$ cat config.mk
export PLATFORM = asap7
export DESIGN_NAME = cpu_ctrl
export DESIGN_NICKNAME = d
export VERILOG_FILES = /design/src/rtl/cpu_ctrl.sv
export SDC_FILE = /design/constraint.sdc
export NUM_CORES = 1
export LEC_CHECK = 0
export BUFFER_PORTS_ARGS = -buffer_cell BUFx4_ASAP7_75t_R
export CAP_MARGIN = 25
export CORE_MARGIN = 1.2
export CORE_UTILIZATION = 44
export CORNER = BC
export CTS_BUF_LIST = BUFx8_ASAP7_75t_R
export DETAILED_ROUTE_END_ITERATION = 6
export GPL_TIMING_DRIVEN = 0
export PLACE_DENSITY = 0.89
export SKIP_CTS_REPAIR_TIMING = 1
export SYNTH_ARGS = -nofsm -noshare
export SYNTH_HDL_FRONTEND = slang
export SYNTH_SLANG_ARGS = --single-unit
$ cat constraint.sdc
# times in ps, capacitances in fF
create_clock -name clk -period 130 [get_ports clk]
set_input_delay 19.5 -clock clk [delete_from_list [all_inputs] [get_ports clk]]
set_output_delay 19.5 -clock clk [all_outputs]
set_load 2 [all_outputs]
$ cat src/rtl/cpu_ctrl.sv
// cpu_ctrl: multicycle control unit for the 4-bit register-file + ALU datapath.
//
// Accepts 16-bit instructions over a valid/ready handshake and steps each one
// through FETCH -> DECODE -> EXEC -> WB (or HALT). Decoded controls come from
// the registered instruction word, so they are stable from DECODE through WB.
//
// Optional feature: define CPU_CTRL_PERF_EN to build the retired-instruction
// counter. Without it, o_retired_cnt is tied to zero.
//
// Ports:
//   clk            clock, rising edge
//   rst            synchronous active-high reset
//   i_instr_valid  instruction memory presents a valid word
//   i_instr        instruction word (sampled only on acceptance)
//   o_instr_ready  ready to accept (FETCH only, low while rst is high)
//   o_pc_inc       one-cycle pulse on acceptance
//   o_rw           register-file strobe: 1 read/hold, 0 write rd
//   o_rs1/o_rs2/o_rd  register addresses IR[1:0], IR[3:2], IR[5:4]
//   o_alu_op       0 AND, 1 OR, 2 ADD/SUB, 3 SLT
//   o_binv/o_cin   invert-B and carry-in
//   o_wb_sel       0 ALU result, 1 immediate
//   o_imm          IR[11:8]
//   o_busy         high in DECODE, EXEC, WB
//   o_halted       high in HALT
//   o_illegal      one-cycle pulse in EXEC for an undefined encoding
//   o_retired_cnt  instructions completed through WB (wraps)

module cpu_ctrl #(
    parameter int unsigned CNT_W = 8
) (
    input  logic             clk,
    input  logic             rst,
    input  logic             i_instr_valid,
    input  logic [15:0]      i_instr,
    output logic             o_instr_ready,
    output logic             o_pc_inc,
    output logic             o_rw,
    output logic [1:0]       o_rs1,
    output logic [1:0]       o_rs2,
    output logic [1:0]       o_rd,
    output logic [1:0]       o_alu_op,
    output logic             o_binv,
    output logic             o_cin,
    output logic             o_wb_sel,
    output logic [3:0]       o_imm,
    output logic             o_busy,
    output logic             o_halted,
    output logic             o_illegal,
    output logic [CNT_W-1:0] o_retired_cnt
);

    typedef enum logic [2:0] {
        StFetch,
        StDecode,
        StExec,
        StWb,
        StHalt
    } state_e;

    localparam logic [3:0] ClassAlu  = 4'h0;
    localparam logic [3:0] ClassLi   = 4'h1;
    localparam logic [3:0] ClassHalt = 4'hF;

    state_e      r_state;
    state_e      w_state_next;
    logic [15:0] r_ir;

    logic        w_accept;
    logic [3:0]  w_class;
    logic [2:0]  w_funct;
    logic        w_is_rtype;
    logic        w_is_li;
    logic        w_is_halt;
    logic        w_funct_ok;
    logic        w_illegal_instr;
    logic [1:0]  w_dec_alu_op;
    logic        w_dec_binv;
    logic        w_dec_cin;

    // Ready is gated by rst so nothing can be accepted on a reset edge.
    assign w_accept = (r_state == StFetch) && !rst && i_instr_valid;

    // ------------------------------------------------------------------
    // State and instruction registers
    // ------------------------------------------------------------------
    always_ff @(posedge clk) begin
        if (rst) begin
            r_state <= StFetch;
        end else begin
            r_state <= w_state_next;
        end
    end

    always_ff @(posedge clk) begin
        if (rst) begin
            r_ir <= '0;
        end else if (w_accept) begin
            r_ir <= i_instr;
        end
    end

    // ------------------------------------------------------------------
    // Instruction decode (from the registered IR)
    // ------------------------------------------------------------------
    assign w_class    = r_ir[15:12];
    assign w_funct    = r_ir[8:6];
    assign w_is_rtype = (w_class == ClassAlu);
    assign w_is_li    = (w_class == ClassLi);
    assign w_is_halt  = (w_class == ClassHalt);

    always_comb begin
        w_dec_alu_op = 2'd0;
        w_dec_binv   = 1'b0;
        w_dec_cin    = 1'b0;
        w_funct_ok   = 1'b1;
        case (w_funct)
            3'b000: w_dec_alu_op = 2'd0;
            3'b001: w_dec_alu_op = 2'd1;
            3'b010: w_dec_alu_op = 2'd2;
            3'b011: begin
                w_dec_alu_op = 2'd2;
                w_dec_binv   = 1'b1;
                w_dec_cin    = 1'b1;
            end
            3'b111: begin
                w_dec_alu_op = 2'd3;
                w_dec_binv   = 1'b1;
                w_dec_cin    = 1'b1;
            end
            default: w_funct_ok = 1'b0;
        endcase
    end

    assign w_illegal_instr = !((w_is_rtype && w_funct_ok) || w_is_li || w_is_halt);

    // ------------------------------------------------------------------
    // Next-state logic
    // ------------------------------------------------------------------
    always_comb begin
        w_state_next = r_state;
        case (r_state)
            StFetch:  if (w_accept) w_state_next = StDecode;
            StDecode: w_state_next = StExec;
            StExec: begin
                if (w_is_halt) begin
                    w_state_next = StHalt;
                end else if (w_illegal_instr) begin
                    w_state_next = StFetch;
                end else begin
                    w_state_next = StWb;
                end
            end
            StWb:     w_state_next = StFetch;
            StHalt:   w_state_next = StHalt;
            default:  w_state_next = StFetch;
        endcase
    end

    // ------------------------------------------------------------------
    // Outputs
    // ------------------------------------------------------------------
    always_comb begin
        o_instr_ready = (r_state == StFetch) && !rst;
        o_pc_inc      = w_accept;
        // The register file writes whenever rw is low, so only WB may drive 0.
        o_rw          = (r_state != StWb);
        o_busy        = (r_state == StDecode) || (r_state == StExec) || (r_state == StWb);
        o_halted      = (r_state == StHalt);
        o_illegal     = (r_state == StExec) && w_illegal_instr;
        // ALU controls are only meaningful for R-type; other classes see AND/0/0.
        o_alu_op      = w_is_rtype ? w_dec_alu_op : 2'd0;
        o_binv        = w_is_rtype && w_dec_binv;
        o_cin         = w_is_rtype && w_dec_cin;
        o_wb_sel      = w_is_li;
        o_rs1         = r_ir[1:0];
        o_rs2         = r_ir[3:2];
        o_rd          = r_ir[5:4];
        o_imm         = r_ir[11:8];
    end

`ifdef CPU_CTRL_PERF_EN
    logic [CNT_W-1:0] r_retired_cnt;

    always_ff @(posedge clk) begin
        if (rst) begin
            r_retired_cnt <= '0;
        end else if (r_state == StWb) begin
            r_retired_cnt <= r_retired_cnt + CNT_W'(1);
        end
    end

    assign o_retired_cnt = r_retired_cnt;
`else
    assign o_retired_cnt = '0;
`endif

endmodule

# ---- Word level (Yosys, flattened, before mapping)
# Cells that the tools add are included.
dict set report totals {
  regBits 19
  inputBits 19
}
dict set report classes {
  eq_ne 12
  n_mux 8
  n_reduce_logical 17
}
# operator count
set op_table {}
lappend op_table {{$eq A3 B2 Y1 const B} 4}
lappend op_table {{$pmux W3 S4} 1}
lappend op_table {{$eq A3 B1 Y1 const B} 2}
lappend op_table {{$eq A3 B3 Y1 const B} 2}
lappend op_table {{$logic_not A3 Y1} 2}
lappend op_table {{$mux W3} 2}
lappend op_table {{$pmux W2 S3} 1}
lappend op_table {{$logic_and A1 B1 Y1} 5}
lappend op_table {{$reduce_or A5 Y1} 1}
lappend op_table {{$eq A4 B1 Y1 const B} 1}
lappend op_table {{$eq A4 B4 Y1 const B} 1}
lappend op_table {{$logic_not A4 Y1} 1}
lappend op_table {{$logic_or A1 B1 Y1} 4}
lappend op_table {{$mux W2} 2}
lappend op_table {{$reduce_or A2 Y1} 2}
lappend op_table {{$ne A3 B2 Y1 const B} 1}
lappend op_table {{$logic_not A1 Y1} 2}
lappend op_table {{$mux W1} 2}
lappend op_table {{$ne A2 B2 Y1 const B} 1}

# ---- Longest topological paths before layout
# Gate-level depths: netlist of the first run.
dict set report depth {
  word_depth 9
  depth_mapped 5
}

# ---- Worst setup path before layout of the first run
# OpenSTA, ideal clock, no wires.
dict set report synth_timing {
  kind {register -> output}
  start {register r_state[1]}
  end {output port o_pc_inc}
  arrival_time_ps 124.5
  t_required_ps 110.5
  setup_slack_ps -14.0
  path_stages_with_launch 6
  n_path_buf 3
  path_cell_list {DFFHQNx1 BUFx6f AND4x1 BUFx3 BUFx6f AND2x2}
}
dict set report synth_via {
  elab_chain_cells 3
}
# element line_no
set synth_rtl {}
lappend synth_rtl {{start: declaration} 64} ;# state_e r_state;
lappend synth_rtl {{start signal: assignment} 88} ;# r_state <= StFetch;
lappend synth_rtl {{start signal: assignment} 90} ;# r_state <= w_state_next;
lappend synth_rtl {{$logic_not A3 Y1} -}
lappend synth_rtl {{$logic_and A1 B1 Y1} -}
lappend synth_rtl {{via o_instr_ready} 35} ;# output logic o_instr_ready,
lappend synth_rtl {{$logic_and A1 B1 Y1} 81} ;# assign w_accept = (r_state == StFetch) && !rst && i_instr_valid;
lappend synth_rtl {{end: declaration} 36} ;# output logic o_pc_inc,
# The timed path passes the listed nets, and every way through them passes these cells.

# ---- Worst setup path in the final report of the first run
dict set report layout_timing {
  start {register r_state[1]}
  end {output port o_pc_inc}
}
dict set report layout_via {
  elab_chain_cells 3
}
# element line_no
set layout_rtl {}
lappend layout_rtl {{$logic_not A3 Y1} 81}
lappend layout_rtl {{$logic_and A1 B1 Y1 (2 in a row)} 81}
# Every way passes these cells.

==> flow_results.org, run 1 <==
** Run status
- Outcome :: finished with violations
- The checks that failed: setup timing.

** Timing
- After layout, the worst path uses 144% of the clock period.
- At the pin with the least slew margin, the transition time is 32.8 ps.
- Setup violations remaining at the end of the flow were counted as 29.
- The final hold violation count came to 0.
- Final-layout setup total negative slack :: -768 ps
- The final max-slew violation count is 0.
- Counting I/O delays and the setup requirement, the final critical path takes 187 ps.
- Setup slack after layout :: -56.9 ps
- Setup repair after global routing could not meet its margin everywhere.
- The clock arrives with 0.892 ps of skew.
- For this run, the top clock speed supported by timing is 5350 MHz.
- Slew Limit Headroom :: 89.8%

** Synth
- Synthesized area per cell :: 0.125 um^2
- Post-Synthesis Cell Area :: 13.3 um^2
- Sequential element share of the synthesized area :: 41.5%
- For this run, the number of Yosys warnings is 1.
- Counting distinct cell types in the post-synthesis netlist gives 25.
- Leading register cell type out of synthesis :: DFFHQNx1_ASAP7_75t_R
- Top-count cell post-synth :: INVx1_ASAP7_75t_R
- Number of flip-flops and latches in the synthesized netlist :: 19
- Dominant cells by area after synthesis :: DFFHQNx1_ASAP7_75t_R (42%), AO32x1_ASAP7_75t_R (14%), BUFx2_ASAP7_75t_R (11%)
- The share of synthesized area in the top cell type comes to 41.5%.
- Of all cell types, the one taking the most synthesized area is DFFHQNx1_ASAP7_75t_R.
- By count the netlist is led by INVx1_ASAP7_75t_R (21), BUFx2_ASAP7_75t_R (20), DFFHQNx1_ASAP7_75t_R (19), AO32x1_ASAP7_75t_R (16), AND3x1_ASAP7_75t_R (4).
- Number of standard cells after synthesis :: 107
- After synthesis, the share of flip-flops with an asynchronous set or reset is 0%.

** Pwr
- IR analysis of the VDD net gives a maximum drop of 0.0140 V.
- Summed over all cells, the static leakage comes to 0.0153 uW.
- For this design the ratio of total power to cell area is 30900 mW/mm^2.

** CTS
- The number of clock buffers added by TritonCTS is 3.
- Clock latency on the worst-skew pair :: 33 ps
- TritonCTS clock tree :: done
- In this run the number of H-tree levels came out at 1.
- CTS sink count :: 19
- Clock slew at reported path FFs :: 11 ps
- Clock tree buffer depth :: 2
- Root Driver :: BUFx8_ASAP7_75t_R

** Die
- Number of primary I/O pins :: 48
- The floorplan has 19 rows.
- From left edge to right edge, the die measures 7.91 um.
- The die is 7.91 um tall.
- Placeable core region :: 28.0 um^2
- Starting Density :: 47.7%
- Floorplan die area :: 62.5 um^2

** Layout
- Nets :: 189
- The finished cells cover 21.5 um^2.
- In the final layout, the multi-input gates occupy 5.03 um^2.
- The count of cells in the finished layout, fillers not included, comes to 207.
- From synthesis to final layout, the design area changed by 61.3%.
- Cells fill 76.9% of the core in the end.
- Count of fill cells added during filler insertion :: 141
- Sequential cell area :: 5.57 um^2
- The number of antenna diodes in the final layout is 0.
- Fraction of final layout cells sized beyond drive strength 1 :: 56.8%

** Route
- DRT Pass-1 Iters :: 2
- The routed design has 308 um of wire.
- Drt via density :: 5.43
- Once detail routing completed, the nets flagged for antenna violations numbered 0.
- Detailed routing inserted a total of 1125 vias.
- Number of violations reported at the end of detailed-routing iteration 0 :: 16
- DR DRC count :: 0
- Routed length per placed instance :: 1.49 um

** Placed design
- At the end of routability-driven placement, the weighted congestion stood at 0.485.
- Dpl ws :: -32.6 ps
- Number of port buffers :: 39
- The placed instances occupy a cell area of 19.0 um^2.
- Placed wire-length estimate :: 233 um
- Cells after DPL :: 191

** Critical path
- Type of destination of the critical path :: output pin
- Most numerous cell on the critical path :: BUFx6f_ASAP7_75t_R
- The largest single stage delay on the critical path is 38 ps.
- In this run the worst path has a maximum fanout of 8.
- The worst setup path is of the flip-flop to output pin kind.
- The worst setup path is launched from a flip-flop.
- The slowest stage of the critical path belongs to the cell DFFHQNx1_ASAP7_75t_R.
- For the worst setup path, the data arrival time is 167 ps.
- Register-to-register setup slack :: -23 ps
- Reg-to-Reg End :: r_ir[13]$_SDFFE_PP0P_
- Start of the worst register-to-register path :: r_state[1]$_SDFFE_PP0P_
- WP data required :: 111 ps
- Traced cell by cell, the critical path runs through BUFx6f > AND4x1 > BUFx6f > BUFx12f > AND2x4 > BUFx6f.
- Worst Reg2Reg Path Length in Cells :: 6

** Min path
- The worst hold path terminates at r_state[2]$_SDFFE_PP0P_.
- The worst hold path begins at rst.
- Hold Crit Class :: input port to flip-flop
- Counting instances, the worst hold path has a depth of 2.

** Global route
- The first global-routing pass estimated 452 um of wire.
- Pin count of the biggest net entering global routing :: 11
- Number of global-route vias before repair :: 1084
- Summed over all layers, the global routing overflow is 0.
- GRT Util Overall :: 5.81%

** Flow run
- The tool flagged a number of max-cap violations equal to 0.
## per-stage QoR
step                hold slack, ps  total power, uW
floorplan                     14.8              386
global placement              34.8              448
detailed placement            34.8              451
CTS                         -0.734              624
global route                  1.33              684
finish                        1.06              664
## cell usage in the layout, fill, tap and decap left out
cell                  count
AND2x2_ASAP7_75t_R        2
AND2x4_ASAP7_75t_R        1
AND3x1_ASAP7_75t_R        3
AND3x4_ASAP7_75t_R        1
AND4x1_ASAP7_75t_R        2
AND4x2_ASAP7_75t_R        2
AO21x1_ASAP7_75t_R        1
AO22x1_ASAP7_75t_R        1
AO32x1_ASAP7_75t_R       16
AOI211x1_ASAP7_75t_R      1
BUFx12f_ASAP7_75t_R       1
BUFx2_ASAP7_75t_R         9
BUFx3_ASAP7_75t_R        21
BUFx4_ASAP7_75t_R        21
BUFx4f_ASAP7_75t_R       11
BUFx6f_ASAP7_75t_R       12
BUFx8_ASAP7_75t_R         3
DFFHQNx1_ASAP7_75t_R     17
DFFHQNx2_ASAP7_75t_R      2
INVx1_ASAP7_75t_R        20
INVx2_ASAP7_75t_R         1
INVx3_ASAP7_75t_R         1
NAND2x1_ASAP7_75t_R       1
NOR2x1_ASAP7_75t_R        1
NOR2x2_ASAP7_75t_R        1
NOR3x1_ASAP7_75t_R        1
OA211x2_ASAP7_75t_R       1
OA21x2_ASAP7_75t_R        1
OA31x2_ASAP7_75t_R        1
OR3x2_ASAP7_75t_R         1
OR3x4_ASAP7_75t_R         2
OR4x1_ASAP7_75t_R         1
TIELOx1_ASAP7_75t_R       8
XNOR2x2_ASAP7_75t_R       1
## final cells by class
cell class                      count  area share, %
Sequential cell                    19           25.9
Tie cell                            8           1.63
Tap cell                           38           5.15
Buffer                             24           11.0
Clock inverter                      1          0.203
Clock buffer                        3           2.44
Multi-Input combinational cell     42           23.4
Inverter                           21           4.47
Timing Repair Buffer               51           25.8
## registers in the layout (all words and copies together), names as in the netlist
| register | cells |
|---|---|
| r_state | 3 |
| r_ir | 16 |
## cell families (layout without fill, tap and decap cells)
| logic type | count (synthesis) | in the layout | share of synthesized area, % |
|---|---|---|---|
| buf+inv | 45 | 100 | 21.7 |
| compound gates | 22 | 22 | 20.2 |
| flops | 19 | 19 | 41.5 |
| simple gates | 19 | 19 | 15.0 |
| other cells | 1 | 8 | 0.328 |
| xor+xnor | 1 | 1 | 1.20 |
## layer usage
metal | wire (um) | GRT usage, % | part of all wire, %
M5 | 26 | 3.78 | 8.4
M4 | 39 | 3.69 | 13
M7 | 0 | 0 | 0
M6 | 0 | 0 | 0
M2 | 87 | 10.1 | 28
M3 | 154 | 11.1 | 50
## worst max-delay path by stage
stage / start / endpoint / depth (start not counted)
5_1_grt: r_state[1]$_SDFFE_PP0P_ / o_pc_inc / 6
2_1_floorplan: r_state[1]$_SDFFE_PP0P_ / o_pc_inc / 5
3_3_place_gp: r_state[1]$_SDFFE_PP0P_ / o_pc_inc / 6
3_5_place_dp: r_state[1]$_SDFFE_PP0P_ / o_pc_inc / 6
6_report: r_state[1]$_SDFFE_PP0P_ / o_pc_inc / 6
4_1_cts: r_state[1]$_SDFFE_PP0P_ / o_pc_inc / 6
## critical path: cells and delay by family (launching register included)
family / cells / cell delay (ps)
simple gates: 2 / 38
buf+inv: 4 / 55
flops: 1 / 38
## power breakdown
| group | total [uW] | switching, uW | internal (uW) |
|---|---|---|---|
| registers | 262 | 11.5 | 250 |
| logic | 224 | 86.6 | 138 |
| clock network | 178 | 71.6 | 106 |
(Power assumes the default switching activity.)
==> inputs of run 2 (changes only) <==
Settings changed: SKIP_CTS_REPAIR_TIMING 1 to unset.
==> run 2 against run 1 <==
The run still ends with setup timing unresolved. Die area is the same. Sequential share of layout area fell by 0.70 points. First-iteration DRC count rose by 19%. Sequential power about the same. Flip-flop and latch count did not move. Global-route usage is 0.82 points higher. Hold slack improved by 4.8 ps. Maximum frequency grew 4.9%. Setup slack gained 8.8 ps. Routed wire length rose by 3.6%. Combinational power up 7%. Clock skew up 0.098 ps. Critical path type unchanged. Largest cell class unchanged.
==> flow_results.org, run 2 (synthesis results as in run 1) <==
** Route
- The vias per cell was 5.53 (+1.8%).
- Detailed Route WL :: 319 um (+3.6%)
- DR DRC count :: 0 (unchanged)
- Number of violations reported at the end of detailed-routing iteration 0 :: 19 (+3)
- The detail-routed net length per standard cell is 1.50 um (+1.1%).
- The total via count in the routed design was 1173 (+4.3%).
- ANT nets after route :: 0 (unchanged)
- DRT Pass-1 Iters :: 2 (unchanged)

** Critical path
- Type of destination of the critical path :: output pin
- Combined buffer and inverter count along the critical path :: 2 (-2)
- Startpoint Class :: flip-flop
- The register-to-register setup slack is -24 ps (about the same).
- The worst setup path is of the flip-flop to output pin kind.
- Worst stage delay on the critical path :: 39 ps (about the same)
- The peak fanout along the critical path was 3 (-5).
- For this design, the slowest cell found on the critical path is DFFHQNx1_ASAP7_75t_R.
- Arrival time reported for the critical path endpoint :: 159 ps (-9 ps)
- The cell that appears most often on the critical path is BUFx6f_ASAP7_75t_R.
- Delay-heaviest family, CP :: simple AND/OR/NAND/NOR gates
- WP data required :: 111 ps (about the same)
- The critical path goes through AND3x1 > AND2x2 > AND3x4 > BUFx6f > BUFx6f.

** CTS
- Root Driver :: BUFx8_ASAP7_75t_R
- TritonCTS clock tree :: done
- Clock slew at reported path FFs :: 11 ps (about the same)
- The maximum number of buffers from clock root to sink is 2 (unchanged).
- CTS sink count :: 19 (unchanged)
- Clock latency on the worst-skew pair :: 33 ps (about the same)
- Number of H-tree levels :: 1 (unchanged)
- Number of buffers inserted during clock tree synthesis :: 3 (unchanged)

** Layout
- Register with the highest flop count :: r_ir
- Leading cell types in the layout, fill and taps excluded :: BUFx3_ASAP7_75t_R (24), INVx1_ASAP7_75t_R (20), DFFHQNx1_ASAP7_75t_R (19)
- Most common library cell in the layout ignoring fill and taps :: BUFx3_ASAP7_75t_R
- Largest registers :: r_ir (16), r_state (3)
- The post-layout instance area was 22.0 um^2 (+2.2%).
- The ratio of cells with drive above 1 in the final layout was 57.5% (+0.67 points).
- Number of antenna diodes :: 0 (unchanged)
- From synthesis to final layout, the design area changed by 64.9%.
- Nets :: 194 (+2.6%)
- Number of flip-flops in the largest register :: 16 (unchanged)

** Placed design
- The count of input and output buffers is 39 (unchanged).
- Placement Cell Area :: 19.0 um^2 (unchanged)
- Placed wire-length estimate :: 233 um (unchanged)
- Final estimated routing congestion in global placement :: 0.485 (unchanged)

** Die
- Number of placement rows :: 19 (unchanged)
- Number of primary I/O pins :: 48 (unchanged)
- The area of the core came to 28.0 um^2 (unchanged).
- The height of the die came to 7.91 um (unchanged).
- Starting Density :: 47.7% (unchanged)
- Floorplan die area :: 62.5 um^2 (unchanged)
- Width of the die :: 7.91 um (unchanged)

** Timing
- The fmax was 5610 MHz (+4.9%).
- Setup slack after layout :: -48.1 ps (+8.77 ps)
- Unrepaired setup endpoints after global routing :: yes
- The final max-slew violation count is 0 (unchanged).
- The setup violation total in the final timing report came to 31 (+6.9%).
- The smallest hold slack is 5.89 ps (+4.84 ps).
- The clock skew after layout is 0.989 ps (+0.0980 ps).
- The transition time at the pin with the least slew margin is 32.7 ps (-0.0118 ps).
- The clock period minus worst slack is 178 ps (-8.77 ps).
- Slew Limit Headroom :: 89.8% (about the same)
- The final total negative setup slack came to -761 ps (+7.67 ps).
- Ratio of final minimum period to clock period :: 137% (-6.7 points)
- Final hold violations :: 0 (unchanged)

** Run status
- Outcome :: finished with violations
- The final reports fail on setup timing.

** Global route
- Pin count of the biggest net entering global routing :: 11 (unchanged)
- Remaining global-route overflow :: 0 (unchanged)
- GRT Util Overall :: 6.63% (+0.82 points)
- First-pass GRT wire length :: 515 um (+14%)
- Number of global-route vias before repair :: 1196 (+10%)

** Pwr
- Maximum resistive drop on vdd :: 0.0165 V (+17%)
- The power density relative to cell area was 30800 mW/mm^2 (about the same).
- Leakage power figure :: 0.0159 uW (+4.2%)

** Flow run
- The max-capacitance violation count is 0 (unchanged).

** Min path
- Hold Crit Class :: input port to flip-flop
run 2: cell count changes in the layout (fill, tap and decap cells not counted):
cell and delta:
AND2x2_ASAP7_75t_R -1, AND2x4_ASAP7_75t_R +1, AO22x1_ASAP7_75t_R -1, AO22x2_ASAP7_75t_R +1, BUFx12f_ASAP7_75t_R -1, BUFx2_ASAP7_75t_R +1, BUFx3_ASAP7_75t_R +3, BUFx4_ASAP7_75t_R -3
BUFx4f_ASAP7_75t_R +2, BUFx6f_ASAP7_75t_R +3, DFFHQNx1_ASAP7_75t_R +2, DFFHQNx2_ASAP7_75t_R -2
run 2: worst register-to-register path: stages (launching register included):
cell and delay [ps]:
DFFHQNx1_ASAP7_75t_R 42, BUFx6f_ASAP7_75t_R 16, BUFx6f_ASAP7_75t_R 13, AND4x2_ASAP7_75t_R 28, NOR2x2_ASAP7_75t_R 14, BUFx6f_ASAP7_75t_R 18, AO32x1_ASAP7_75t_R 21
run 2: what timing repair did:
action,4_1_cts,5_1_grt
hold buffers,1,0
resized for setup,30,20
hold endpoints to repair,1,0
setup buffers,15,2
setup endpoints to repair,24,39
gates cloned,1,0
pin swaps,6,6
run 2: worst paths after layout:
path	start	endpoint	cells past startpoint
worst max register to register	r_state[1]$_SDFFE_PP0P_	r_ir[8]$_SDFFE_PP0P_	6
worst min register to register	r_ir[1]$_SDFFE_PP0P_	r_ir[1]$_SDFFE_PP0P_	2
worst min-delay path	i_instr[3]	r_ir[3]$_SDFFE_PP0P_	2
worst max-delay path	r_ir[14]$_SDFFE_PP0P_	o_cin	5
run 2: per-layer routing:
metal,share of wire (%),vias up,GRT usage [%],routed length (um)
M3,49,86,13.4,157
M1,-,476,-,-
M5,8.8,0,3.92,28
M4,13,30,3.55,41
M7,0,-,0,0
M6,0,0,0,0
M2,29,581,11.7,91
run 2: layout make-up:
type | instances | area (um^2)
Clock inverter | 1 | 0.0437
Sequential cell | 19 | 5.54
Clock buffer | 3 | 0.525
Timing Repair Buffer | 58 | 6.40
Tie cell | 8 | 0.350
Tap cell | 38 | 1.11
Fill cell | 126 | 5.98
Buffer | 22 | 1.97
Multi-Input combinational cell | 42 | 5.10
Inverter | 21 | 0.962
run 2: where the power goes:
part / internal, uW / total [uW] / switching [uW]
clock network: 106 / 177 / 70.7
logic: 148 / 240 / 91.9
registers: 250 / 261 / 10.9
run 2: metrics by stage:
stage	util, %	cells	total power (uW)	setup slack (ps)
floorplan	-	114	386	-12.1
global placement	67.8	191	448	-32.9
detailed placement	67.8	191	451	-32.6
CTS	77.7	212	670	-50.0
global route	78.6	212	699	-52.7
finish	78.6	212	678	-48.1
==> inputs of run 3 (changes only) <==
Settings changed: CORE_UTILIZATION 44 to 43, CTS_BUF_LIST BUFx8_ASAP7_75t_R to unset, PLACE_DENSITY 0.89 to unset, PLACE_DENSITY_LB_ADDON set to 0.3.
==> run 3 against run 2 <==
The run still ends with setup timing unresolved. Die area up 1.6%. Cell count up 0.47%. Flip-flop and latch count unchanged. Sequential share of layout area about the same. Hold slack worse by 3.2 ps. Combinational power up 2%. Setup slack worse by 5.3 ps. Critical path type unchanged. Highest routed layer unchanged.
==> flow_results.org, run 3 (synthesis results as in run 1) <==
** Run status
- The run finished, with violations left.
- The checks that failed: setup timing.

** Pwr
- The combinational cell fraction of total power is 40.1% (+4.7 points).
- The total net switching power was 170 uW (-1.7%).
- Sequential share of power :: 42.1% (+3.7 points)
- Maximum resistive drop on vdd :: 0.0146 V (-11%)
- Clock network power share :: 17.8% (-8.3 points)
- The switching fraction of total power is 27.8% (+2.2 points).
- The power density relative to cell area is 27700 mW/mm^2 (-10%).
- The total internal power is 442 uW (-12%).
- Leakage power figure :: 0.0162 uW (+1.6%)

** Critical path
- Start of the worst register-to-register path :: r_state[1]$_SDFFE_PP0P_
- The critical path is of the flip-flop to output pin type.
- The required time at the worst-slack endpoint was 111 ps (about the same).
- The arrival time at the worst endpoint was 164 ps (+5 ps).
- In this run the critical register-to-register path is captured at r_ir[13]$_SDFFE_PP0P_.
- STA classifies the critical path startpoint as a flip-flop.
- STA classifies the critical path endpoint as an output pin.
- The register-to-register setup slack was -22 ps (about the same).
- The cell depth of the worst flop-to-flop path came to 6 (unchanged).
- The peak fanout along the critical path was 3 (unchanged).

** Timing
- Final hold violations :: 0 (unchanged)
- The minimum setup slack in the final design came to -53.5 ps (-5.35 ps).
- Unrepaired setup endpoints after global routing :: yes
- Minimum clock period :: 183 ps (+5.35 ps)
- The portion of the clock cycle consumed by the worst path in the final layout is 141% (+4.1 points).
- The clock skew after layout was 3.04 ps (+2.05 ps).
- Max Clock Freq :: 5450 MHz (-2.9%)
- Count of final setup violators :: 30 (-3.2%)
- Slew Limit Headroom :: 89.8% (about the same)
- The final max-slew violation count came to 0 (unchanged).
- Transition time of the tightest slew-check pin :: 32.6 ps (-0.181 ps)

** Flow run
- The max-capacitance violation count was 0 (unchanged).

** CTS
- Number of H-tree levels :: 1 (unchanged)
- Clock latency on the worst-skew pair :: 34 ps (about the same)
- Clock slew at reported path FFs :: 24 ps (+14 ps)
- Number of buffers inserted during clock tree synthesis :: 3 (unchanged)
- Clock tree buffer depth :: 2 (unchanged)
- Root Driver :: BUFx2_ASAP7_75t_R
- TritonCTS built the clock tree.
- The number of sinks on the clock net came to 19 (unchanged).

** Layout
- Register with the highest flop count :: r_ir
- The post-layout instance area was 22.1 um^2 (+0.40%).
- Most common library cell in the layout ignoring fill and taps :: BUFx6f_ASAP7_75t_R
- Post-route insts no fill :: 213 (+0.47%)
- The count of filler cells inserted in the layout is 158 (+25%).
- Nets :: 193 (-0.52%)
- Multi-input gate area in the final layout :: 5.04 um^2 (-1.1%)
- The antenna diode count was 0 (unchanged).
- The number of flip-flops in the largest register was 16 (unchanged).
- Largest registers :: r_ir (16), r_state (3)
- The ratio of cells with drive above 1 in the final layout came to 58.4% (+0.91 points).
- Leading cell types in the layout, fill and taps excluded :: BUFx6f_ASAP7_75t_R (20), INVx1_ASAP7_75t_R (19), BUFx4_ASAP7_75t_R (19)
- From synthesis to final layout, the design area changed by 65.6%.
- Utilization of the core after routing :: 74.3% (-4.4 points)
- The sequential cell area in the final layout came to 5.55 um^2 (+0.26%).

** Placed design
- The number of cells after detailed placement was 193 (+1.0%).
- Placement Cell Area :: 19.0 um^2 (+0.31%)
- The final weighted congestion in routability-driven placement is 0.465 (-4.1%).
- Number of port buffers :: 39 (unchanged)
- The post-detailed-placement half-perimeter wirelength came to 230 um (-1.2%).

** Min path
- For hold timing, the worst endpoint is r_ir[8]$_SDFFE_PP0P_.
- The tightest min-delay check is of the input port to flip-flop type.
- Startpoint of the lowest-slack hold path :: i_instr[8]
- Cell count of the worst hold path :: 2 (unchanged)

** Die
- The initial core utilization was 44.9% (-2.8 points).
- The height of the die was 7.97 um (+0.80%).
- Width of the die :: 7.97 um (+0.80%)
- Placeable core region :: 29.7 um^2 (+6.3%)
- The number of placed I/O pins is 48 (unchanged).
- Number of placement rows :: 20 (+1)
- Floorplan die area :: 63.5 um^2 (+1.6%)

** Route
- The amount of wire on M4 after detailed routing is 35 um (-15%).
- M2 wire length :: 101 um (+11%)
- The violation count after the first detailed-route iteration was 32 (+13).
- The aggregate routed wire length is 323 um (+1.3%).
- The total via count in the routed design was 1135 (-3.2%).
- DR DRC count :: 0 (unchanged)
- ANT nets after route :: 0 (unchanged)
- Routed length per placed instance :: 1.52 um (+0.78%)
- The vias per cell is 5.33 (-3.7%).
- M3 Wirelength :: 158 um (+0.64%)
- The number of detailed-route iterations in the first pass was 2 (unchanged).

** Global route
- GRT Util Overall :: 6.10% (-0.52 points)
- The overflow left after global routing came to 0 (unchanged).
- The largest net degree at the start of global routing came to 11 (unchanged).
- Number of global-route vias before repair :: 1108 (-7.4%)
- First-pass GRT wire length :: 478 um (-7.2%)
-- run 3: cell count changes in the layout (fill, tap and decap cells not counted), sizes merged --
| cell | before | now |
|---|---|---|
| INV | 22 | 21 |
-- run 3: what timing repair did --
action,in CTS,in global routing
hold buffers,1,0
cloned,1,0
endpoints found under the hold margin,1,0
pin swaps,7,8
setup buffers,12,4
resized for setup,48,11
endpoints found under the setup margin,32,32
-- run 3: worst max path at each step --
stage                     to  cells after the start                    start  slack, ps
global route           o_cin                      5    r_ir[14]$_SDFFE_PP0P_        -59
finish                 o_cin                      5    r_ir[15]$_SDFFE_PP0P_        -53
CTS                 o_pc_inc                      6  r_state[1]$_SDFFE_PP0P_        -54
floorplan           o_pc_inc                      5  r_state[1]$_SDFFE_PP0P_        -12
detailed placement  o_pc_inc                      6  r_state[1]$_SDFFE_PP0P_        -33
global placement    o_pc_inc                      6  r_state[1]$_SDFFE_PP0P_        -33
-- run 3: per-stage QoR --
stage	power, uW	setup TNS, ps	hold WS (ps)	worst slack [ps]
floorplan	386	-126	14.8	-12.1
global placement	448	-297	34.7	-32.9
detailed placement	450	-320	34.7	-33.3
CTS	601	-884	2.92	-53.6
global route	630	-923	2.04	-58.8
finish	613	-788	2.70	-53.5
-- run 3: critical path: stages (launching register included) --
cell	delay [ps]
DFFHQNx1_ASAP7_75t_R	43
AND3x1_ASAP7_75t_R	23
AND2x2_ASAP7_75t_R	19
AND3x4_ASAP7_75t_R	21
BUFx6f_ASAP7_75t_R	12
BUFx6f_ASAP7_75t_R	11
-- run 3: metal layers --
| metal | GRT usage [%] | vias up | part of all wire, % |
|---|---|---|---|
| M4 | 3.25 | 37 | 11 |
| M2 | 10.4 | 548 | 31 |
| M7 | 0 | - | 0 |
| M1 | - | 474 | - |
| M5 | 3.20 | 0 | 8.7 |
| M3 | 13.0 | 76 | 49 |
| M6 | 0 | 0 | 0 |
-- run 3: power by group through the flow --
| stage | registers (uW) | clock network [uW] | logic, uW |
|---|---|---|---|
| after floorplan | 267 | 0 | 119 |
| after global placement | 268 | 0 | 180 |
| after detailed placement | 268 | 0 | 182 |
| after CTS | 257 | 110 | 234 |
| after global routing | 259 | 116 | 255 |
| final | 258 | 109 | 245 |
-- run 3: area by class of cell --
cell class / instances / share of cell area, %
tie cells: 8 / 1.58
flip-flops and latches: 19 / 25.1
inverters: 21 / 4.42
well taps: 40 / 5.28
plain buffers: 22 / 9.44
repair buffers: 57 / 30.0
multi-input cells: 42 / 22.8
clock buffers: 4 / 1.32
